### src/rtl/alu_slice4_seq_ctrl.sv
// Sequencer running one WIDTH-bit logic op as WIDTH/4 nibble beats on a 4-bit pipelined ALU slice.
// Optional feature macro ALU_SEQ_ZFLAG_EN adds the rsp_zero all-zero result flag.
module alu_slice4_seq_ctrl #(
  parameter int WIDTH = 16
) (
  input  logic             clk,
  input  logic             rst_n,
  input  logic             req_valid,
  output logic             req_ready,
  input  logic [2:0]       req_op,
  input  logic [WIDTH-1:0] req_a,
  input  logic [WIDTH-1:0] req_b,
  output logic             rsp_valid,
  input  logic             rsp_ready,
  output logic [WIDTH-1:0] rsp_data,
  output logic             s_v_in,
  output logic [3:0]       s_a,
  output logic [3:0]       s_b,
  output logic             s_do_and,
  output logic             s_do_or,
  output logic             s_do_xor,
  output logic             s_do_not,
  output logic             s_do_pass,
  input  logic [3:0]       s_result,
  input  logic             s_v_out
`ifdef ALU_SEQ_ZFLAG_EN
  ,
  output logic             rsp_zero
`endif
);

  localparam int NIB = WIDTH / 4;
  localparam int CW  = $clog2(NIB + 1);
  localparam logic [CW-1:0] NIB_C  = CW'(NIB);
  localparam logic [CW-1:0] LAST_C = CW'(NIB - 1);
  localparam logic [CW-1:0] ONE_C  = CW'(1);

  typedef enum logic [1:0] {
    IDLE,
    ISSUE,
    DRAIN,
    RESP
  } state_t;

  state_t           state, state_nx;
  logic [CW-1:0]    beat_cnt, beat_nx;
  logic [CW-1:0]    ret_cnt, ret_nx;
  logic [1:0]       age, age_nx;
  logic [WIDTH-1:0] op_a, op_a_nx;
  logic [WIDTH-1:0] op_b, op_b_nx;
  logic [WIDTH-1:0] res_nx;
  logic [4:0]       sel, sel_nx;
  logic             s_v_in_nx;
  logic [3:0]       s_a_nx, s_b_nx;
  logic             rsp_valid_nx;
  logic             ret_take;
`ifdef ALU_SEQ_ZFLAG_EN
  logic             zero_acc, zero_acc_nx;
  logic             rsp_zero_nx;
`endif

  // Select vector layout is {pass, not, xor, or, and}; opcodes 5-7 select nothing.
  function automatic logic [4:0] decode_op(input logic [2:0] op);
    case (op)
      3'd0:    decode_op = 5'b00001;
      3'd1:    decode_op = 5'b00010;
      3'd2:    decode_op = 5'b00100;
      3'd3:    decode_op = 5'b01000;
      3'd4:    decode_op = 5'b10000;
      default: decode_op = 5'b00000;
    endcase
  endfunction

  assign req_ready = (state == IDLE);
  assign s_do_and  = sel[0];
  assign s_do_or   = sel[1];
  assign s_do_xor  = sel[2];
  assign s_do_not  = sel[3];
  assign s_do_pass = sel[4];

  always_comb begin
    state_nx     = state;
    beat_nx      = beat_cnt;
    ret_nx       = ret_cnt;
    age_nx       = age;
    op_a_nx      = op_a;
    op_b_nx      = op_b;
    res_nx       = rsp_data;
    sel_nx       = sel;
    s_v_in_nx    = 1'b0;
    s_a_nx       = 4'h0;
    s_b_nx       = 4'h0;
    rsp_valid_nx = rsp_valid;
    ret_take     = 1'b0;
`ifdef ALU_SEQ_ZFLAG_EN
    zero_acc_nx  = zero_acc;
    rsp_zero_nx  = rsp_zero;
`endif

    if (age != 2'd2) begin
      age_nx = age + 2'd1;
    end

    // Returns are never legitimate in the first two cycles after accept; this keeps
    // stale pulses from beats aborted by a reset out of a freshly started op.
    case (state)
      IDLE: begin
        if (req_valid) begin
          state_nx  = ISSUE;
          op_a_nx   = req_a;
          op_b_nx   = req_b;
          sel_nx    = decode_op(req_op);
          s_v_in_nx = 1'b1;
          s_a_nx    = req_a[3:0];
          s_b_nx    = req_b[3:0];
          beat_nx   = ONE_C;
          ret_nx    = '0;
          age_nx    = 2'd0;
`ifdef ALU_SEQ_ZFLAG_EN
          zero_acc_nx = 1'b1;
`endif
        end
      end
      ISSUE: begin
        if (beat_cnt == NIB_C) begin
          state_nx = DRAIN;
        end else begin
          s_v_in_nx = 1'b1;
          s_a_nx    = op_a[4*int'(beat_cnt) +: 4];
          s_b_nx    = op_b[4*int'(beat_cnt) +: 4];
          beat_nx   = beat_cnt + ONE_C;
        end
        ret_take = s_v_out && (age == 2'd2);
      end
      DRAIN: begin
        ret_take = s_v_out && (age == 2'd2);
      end
      RESP: begin
        if (rsp_ready) begin
          state_nx     = IDLE;
          rsp_valid_nx = 1'b0;
        end
      end
      default: state_nx = IDLE;
    endcase

    if (ret_take) begin
      res_nx[4*int'(ret_cnt) +: 4] = s_result;
      ret_nx = ret_cnt + ONE_C;
`ifdef ALU_SEQ_ZFLAG_EN
      zero_acc_nx = zero_acc && (s_result == 4'h0);
`endif
      if (ret_cnt == LAST_C) begin
        state_nx     = RESP;
        rsp_valid_nx = 1'b1;
        sel_nx       = 5'b00000;
`ifdef ALU_SEQ_ZFLAG_EN
        rsp_zero_nx  = zero_acc && (s_result == 4'h0);
`endif
      end
    end
  end

  always_ff @(posedge clk) begin
    if (!rst_n) begin
      state     <= IDLE;
      beat_cnt  <= '0;
      ret_cnt   <= '0;
      age       <= 2'd0;
      op_a      <= '0;
      op_b      <= '0;
      sel       <= 5'b00000;
      s_v_in    <= 1'b0;
      s_a       <= 4'h0;
      s_b       <= 4'h0;
      rsp_valid <= 1'b0;
      rsp_data  <= '0;
`ifdef ALU_SEQ_ZFLAG_EN
      zero_acc  <= 1'b0;
      rsp_zero  <= 1'b0;
`endif
    end else begin
      state     <= state_nx;
      beat_cnt  <= beat_nx;
      ret_cnt   <= ret_nx;
      age       <= age_nx;
      op_a      <= op_a_nx;
      op_b      <= op_b_nx;
      sel       <= sel_nx;
      s_v_in    <= s_v_in_nx;
      s_a       <= s_a_nx;
      s_b       <= s_b_nx;
      rsp_valid <= rsp_valid_nx;
      rsp_data  <= res_nx;
`ifdef ALU_SEQ_ZFLAG_EN
      zero_acc  <= zero_acc_nx;
      rsp_zero  <= rsp_zero_nx;
`endif
    end
  end

endmodule
### config.mk
export PLATFORM = ihp-sg13g2
export DESIGN_NAME = alu_slice4_seq_ctrl
export DESIGN_NICKNAME = d
export VERILOG_FILES = /design/src/rtl/alu_slice4_seq_ctrl.sv
export SDC_FILE = /design/constraint.sdc
export NUM_CORES = 1
export LEC_CHECK = 0
export ABC_AREA = 1
export BUFFER_PORTS_ARGS = -buffer_cell sg13g2_buf_4
export CORE_UTILIZATION = 55
export CTS_CLUSTER_SIZE = 8
export DETAILED_ROUTE_END_ITERATION = 10
export PLACE_DENSITY = 0.81
export SETUP_SLACK_MARGIN = 0.4
export SYNTH_ARGS = -nofsm -noshare
export SYNTH_HDL_FRONTEND = slang
export SYNTH_SLANG_ARGS = --single-unit
### constraint.sdc
create_clock -name clk -period 0.9 [get_ports clk]
set_input_delay 0.045 -clock clk [delete_from_list [all_inputs] [get_ports clk]]
set_output_delay 0.045 -clock clk [all_outputs]
set_load 0.02 [all_outputs]
==> results.cfg, run 1 <==
[floorplan]
ioPinCount = 76
rows = 28
start_util_pct = 57.3
die_w_um = 145
die_h_um = 145

[synth]
syn_inst = 431
ys_types = 25
synth-seq-cells = 73
syn_area_per_cell_um2 = 15.3
netlist_area_mm2 = 0.00661
yosysSeqAreaShare_pct = 54.1
yosys_warnings = 1

[place]
gp_congestion = 0.519
post-place-ws_ns = -0.0458
dp_hpwl_mm = 10.7
numPortBuffers = 75
post_dp_cell_area_mm2 = 0.00848

[sta]
crit_endpoint = rsp_data[8]$_SDFFE_PN0P_/D
endpoint_type = register data pin

[clock_network]
htreeDepth = 4
cts_buffer_depth = 2
clock-sinks = 73
cts-root-buf = buf_4
cts_buffers = 17

[run_status]
status = stopped before the end
stop_stage = global routing (5_1_grt)
firstError = [ERROR DPL-0033] detailed placement checks failed during check placement.

[grt]
antenna_found_initial = 0
grt_max_degree = 17
==> timing repair <==
| item | CTS |
|---|---|
| resized for setup | 122 |
| setup endpoints to repair | 105 |
| hold buffers | 39 |
| endpoints found under the hold margin | 53 |
| pin swaps | 19 |
| setup buffers | 24 |
==> through the flow <==
stage | utilization (%) | hold WS, ns | setup TNS, ns | std cells
3_5_place_dp | 73.5 | 0.234 | -0.408 | 609
4_1_cts | 91.7 | -0.0688 | -0.720 | 704
3_3_place_gp | 73.5 | 0.234 | -0.00453 | 609
2_1_floorplan | - | 0.159 | 0 | 503
==> cells in the mapped netlist (all sizes together) <==
| master | count | area share, % |
|---|---|---|
| buf | 21 | 4.0 |
| nor2b | 28 | 4.0 |
| nor4 | 1 | 0.16 |
| nand4 | 1 | 0.16 |
| nand2b | 1 | 0.14 |
| a21oi | 52 | 7.1 |
| nand3 | 44 | 6.0 |
| inv | 44 | 3.8 |
| a22oi | 1 | 0.16 |
| dfrbpq | 73 | 54 |
| and3 | 1 | 0.19 |
| nor3 | 9 | 1.7 |
| nor2 | 48 | 5.5 |
| o21ai | 29 | 4.0 |
| xnor2 | 2 | 0.44 |
| nand2 | 75 | 8.4 |
| tiehi | 1 | 0.11 |
==> logic make-up after synthesis <==
family          count (synthesis)  synth area share (%)
simple gates                  208                  26.3
compound gates                 82                  11.3
flops                          73                  54.1
buf+inv                        65                  7.77
xor+xnor                        2                 0.439
other cells                     1                 0.110
==> run 2: changes to the inputs <==
Settings changed: CORE_UTILIZATION 55 to 40, CTS_CLUSTER_SIZE 8 to unset, PLACE_DENSITY 0.81 to unset, PLACE_DENSITY_LB_ADDON set to 0.15, SETUP_SLACK_MARGIN 0.4 to unset.
==> run 2 against run 1 <==
The flow now finishes, with violations (fanout limit, setup timing). Area after synthesis unchanged. Synthesized cell count unchanged.
==> results.cfg, run 2 <==
[drt]
routedWlPerCell_um = 20.2
wl_mm = 14.1
drt_iter0_markers = 188
post_drt_via_cell_ratio = 5.01
antenna_left = 0
first_pass_iters = 4
vias = 3501
route.detailed.drc = 0

[floorplan]
start_util_pct = 41.4
n_tap_cell = 0
rows = 33
ioPinCount = 76
die_h_um = 164
coreArea_mm2 = 0.0160
die_w_um = 164
design.die.area_mm2 = 0.0268

[job]
maxCapViolCount = 0

[clock_network]
cts_buffers = 17
cts-root-buf = buf_4
cts_buffer_depth = 2
cts_tree = built
clock-sinks = 73
clkTransAtPathRegs_ns = 0.03
clock_latency_ns = 0.34
htreeDepth = 4

[sta]
setup_ws_ns = -0.0881
fmax_mhz = 1010
slew_violations = 0
layout_min_cycle_time_ns = 0.988
relSlewSlack_pct = 91.2
rsz0062_at_grt = yes
finalHoldViolations = 0
skew_ns = 0.00648
worst_pin_slew_ns = 0.220
drv_fanout = 1
fin_setup_tns_ns = -1.90
setup_violations = 56
finalCritPeriodShare_pct = 110

[synth]
ys_types = 25
synth.most_common_cell = dfrbpq_1
netlist.area_leader.share_pct = 54.1
synth.top_cells.by_count = dfrbpq_1, nand2_1, a21oi_1
synth_top_cells_by_area = dfrbpq_1, nand2_1, a21oi_1
syn_inst = 431
yosys_warnings = 1
syn_area_per_cell_um2 = 15.3
synth-seq-cells = 73
yosysTopAreaCell = dfrbpq_1
netlist_area_mm2 = 0.00661
synthFlopType = dfrbpq_1
yosysSeqAreaShare_pct = 54.1

[final_layout]
final_cell_mix = buf_4, tiehi, dfrbpq_1, nand2_1, inv_1
layout_commonest_cell = buf_4
reg.largest.list = op_a: 16 flops, op_b: 16 flops, rsp_data: 16 flops
final_nets = 738
final_core_util_pct = 64.5
drive_gt1_share_pct = 27.8
n_antenna_cell = 0
design_area_mm2 = 0.0103
flow.area_growth_from_synthesis_pct = 55.9

[grt]
overflow = 0
grt_usage_pct = 7.48
grt_max_degree = 17
grt_pass1_vias = 3653
grt_pass1_wl_mm = 22.6
antenna_found_initial = 0

[place]
post_dp_cell_area_mm2 = 0.00848
dp_hpwl_mm = 10.5
numPortBuffers = 75
gp_congestion = 0.496
post-place-ws_ns = -0.0777

[critical_path]
startpoint_type = flip-flop
required_ns = 1.11
crit_path_end_kind = flip-flop
critPathKind = reg2reg
arrival_ns = 1.20
path_max_fanout = 8
regToRegSetupSlack_ns = -0.09

[power_and_ir_drop]
power_density_mw_per_mm2 = 776
power_mw = 8.00
p_leak_nw = 432
max-vdd-ir-drop_uv = 18600

[run_status]
status = finished with violations
violations = fanout limit, setup timing

[hold_path]
min_path_type = in2reg
[run 2: cell counts after synthesis]
Identical to the previous run, type by type.
[run 2: worst max-delay path, stage by stage, from the launching register on]
cell and delay [ns]:
dfrbpq_2 0.19, buf_1 0.08, xnor2_1 0.12, nor2_2 0.08, buf_8 0.10, nand2_2 0.12, buf_1 0.10, a21oi_1 0.07
[run 2: power by group]
group	internal, mW	total [mW]	switching (mW)
logic	0.589	1.06	0.472
registers	4.60	4.67	0.0665
clock network	1.36	2.27	0.905
[run 2: cell families (layout without fill, tap and decap cells)]
| family | after synthesis | count (layout) | share of synthesized area [%] |
|---|---|---|---|
| flops | 73 | 73 | 54.1 |
| xor+xnor | 2 | 2 | 0.439 |
| simple gates | 208 | 208 | 26.3 |
| buf+inv | 65 | 261 | 7.77 |
| other cells | 1 | 73 | 0.110 |
| compound gates | 82 | 82 | 11.3 |
[run 2: what timing repair did]
action                                 4_1_cts  5_1_grt
endpoints found under the hold margin       52        0
setup buffers                               11        9
hold buffers                                41        0
setup endpoints to repair                   65       72
resized for setup                           48       47
gates cloned                                 0        0
pin swaps                                   15       23
[run 2: final cells by class]
type	count	area [µm²]
clock inverter	7	38.1
clock buffer	17	392
multi-input combinational	292	2690
timing repair buffer	193	2800
fill	851	5680
inverter	44	272
tie	73	530
sequential	73	3580
[run 2: per-stage QoR]
| step | hold WS (ns) | std cells |
|---|---|---|
| floorplan | 0.160 | 503 |
| global placement | 0.240 | 616 |
| detailed placement | 0.242 | 616 |
| CTS | 0.0496 | 691 |
| global route | 0.0431 | 699 |
| finish | 0.0668 | 699 |
[run 2: layer usage]
metal,vias to the layer above,global-route usage [%],wire length (µm)
Metal5,-,0,0
Metal4,0,0,252
Metal3,54,11.0,5710
Metal2,1527,19.9,8160
Metal1,1920,-,-
[run 2: final timing paths]
check / start / to / cells after the start
setup / recovery: state[0] / state[0] / 7
hold reg to reg: op_a[4] / op_a[4] / 2
hold / removal: req_valid / op_b[5] / 5
setup reg to reg: state[0] / state[0] / 7
Power figures use the tool's default switching activity.
==> run 3: changes to the inputs <==
Settings changed: CAP_MARGIN set to 40, CTS_CLUSTER_DIAMETER set to 200, REMOVE_ABC_BUFFERS set to 1.
==> run 3 against run 2 <==
Largest cell class unchanged. The flow still finishes with violations (fanout limit, setup timing). Worst hold slack worse by 0.049 ns. Highest routed layer unchanged. Via count is 2.5% lower. Critical endpoint is now sel[0]. Design area is 1.5% higher. Global-route usage is 0.052 points higher. Clock power hardly changed. Power is 0.76% higher.
==> results.cfg, run 3 (synthesized netlist as in run 2, its figures left out) <==
[critical_path]
slowest_stage = dfrbpq_2
cp_cell_sequence = xnor2_1 > nor2_2 > buf_8 > nand2_2 > buf_4 > nand2_2 > nor3_2
cpPeakStageDelay_ns = 0.22
crit_path_end_kind = flip-flop
required_ns = 1.11
critPathKind = reg2reg
startpoint_type = flip-flop
cp_common_cell = nand2_2
arrival_ns = 1.15
path_max_fanout = 5

[final_layout]
drive_gt1_share_pct = 29.7
n_antenna_cell = 0
final_cell_mix = buf_4, tiehi, dfrbpq_1, nand2_1
reg.largest.list = op_a: 16 flops, op_b: 16 flops, rsp_data: 16 flops
final_core_util_pct = 65.5
layout_commonest_cell = buf_4
flow.area_growth_from_synthesis_pct = 58.3
final_nets = 736
design_area_mm2 = 0.0105

[power_and_ir_drop]
p_leak_nw = 436
power_density_mw_per_mm2 = 770
max-vdd-ir-drop_uv = 7900
power_mw = 8.06

[sta]
worst_pin_slew_ns = 0.194
setup_ws_ns = -0.0468
fmax_mhz = 1060
finalCritPeriodShare_pct = 105
holdWs_ns = 0.0180
finalHoldViolations = 0
rsz0062_at_grt = yes
relSlewSlack_pct = 92.3
setup_violations = 29
layout_min_cycle_time_ns = 0.947
fin_setup_tns_ns = -0.642
slew_violations = 0
skew_ns = 0.00463
drv_fanout = 1

[clock_network]
cts_tree = built
cts_buffer_depth = 2
clock_latency_ns = 0.34
cts-root-buf = buf_4
clock-sinks = 73
cts_buffers = 17
htreeDepth = 4
clkTransAtPathRegs_ns = 0.03

[hold_path]
min_path_type = in2reg

[place]
gp_congestion = 0.471
numPortBuffers = 75
dp_hpwl_mm = 10.2
post_dp_cell_area_mm2 = 0.00851

[floorplan]
die_h_um = 164
die_w_um = 164
ioPinCount = 76
rows = 33
n_tap_cell = 0
start_util_pct = 41.4
coreArea_mm2 = 0.0160
design.die.area_mm2 = 0.0268

[grt]
grt_usage_pct = 7.53
overflow = 0
grt_pass1_wl_mm = 22.7
grt_max_degree = 17
grt_pass1_vias = 3691
antenna_found_initial = 0

[drt]
first_pass_iters = 4
drt_iter0_markers = 131
routedWlPerCell_um = 20.1
wl_mm = 14.0
post_drt_via_cell_ratio = 4.90
route.detailed.drc = 0
antenna_left = 0
vias = 3415

[job]
maxCapViolCount = 0

[run_status]
violations = fanout limit, setup timing
status = finished with violations
==> run 3: metal layers <==
metal | vias up | track usage [%] | wire length (µm)
Metal1 | 1915 | - | -
Metal2 | 1461 | 19.1 | 7660
Metal3 | 39 | 11.8 | 6150
Metal4 | 0 | 0 | 198
Metal5 | - | 0 | 0
==> run 3: report_power, final <==
part,internal [mW],switching (mW),total (mW)
registers,4.61,0.0643,4.67
logic,0.649,0.490,1.14
clock network,1.36,0.889,2.25
total,6.62,1.44,8.06
==> run 3: repair_timing <==
action / 4_1_cts / 5_1_grt
endpoints found under the hold margin: 56 / 0
gates resized for setup: 38 / 74
hold buffers: 44 / 0
pin swaps: 4 / 18
cloned: 0 / 0
setup endpoints to repair: 56 / 68
setup buffers: 7 / 8
==> run 3: critical path: cells and delay by family, from the launching register on <==
| family | cells | cell delay [ns] |
|---|---|---|
| buffers and inverters | 2 | 0.19 |
| DFF | 1 | 0.22 |
| xor gates and xnor gates | 1 | 0.11 |
| and+or+nand+nor | 4 | 0.30 |
==> run 3: worst paths after layout <==
check | startpoint | end | slack (ns) | cells after the start
worst min-delay path | rst_n | sel[3] | 0.02 | 4
worst max-delay path | state[0] | sel[0] | -0.05 | 7
worst max register to register | state[0] | sel[0] | -0.05 | 7
worst min register to register | op_b[7] | op_b[7] | 0.29 | 2
==> run 3: layout make-up <==
| cell class | instances | area, µm² |
|---|---|---|
| repair buffers | 191 | 2940 |
| inverters | 44 | 278 |
| flip-flops and latches | 73 | 3590 |
| multi-input cells | 292 | 2700 |
| clock buffers | 17 | 392 |
| tie cells | 73 | 530 |
| fillers | 790 | 5520 |
| clock inverters | 7 | 38.1 |
==> run 3: per-stage QoR <==
| stage | cells | setup slack, ns |
|---|---|---|
| after floorplan | 482 | -0.597 |
| after global placement | 615 | -0.0827 |
| after detailed placement | 616 | -0.161 |
| after CTS | 691 | -0.0289 |
| after global routing | 697 | -0.114 |
| final | 697 | -0.0468 |
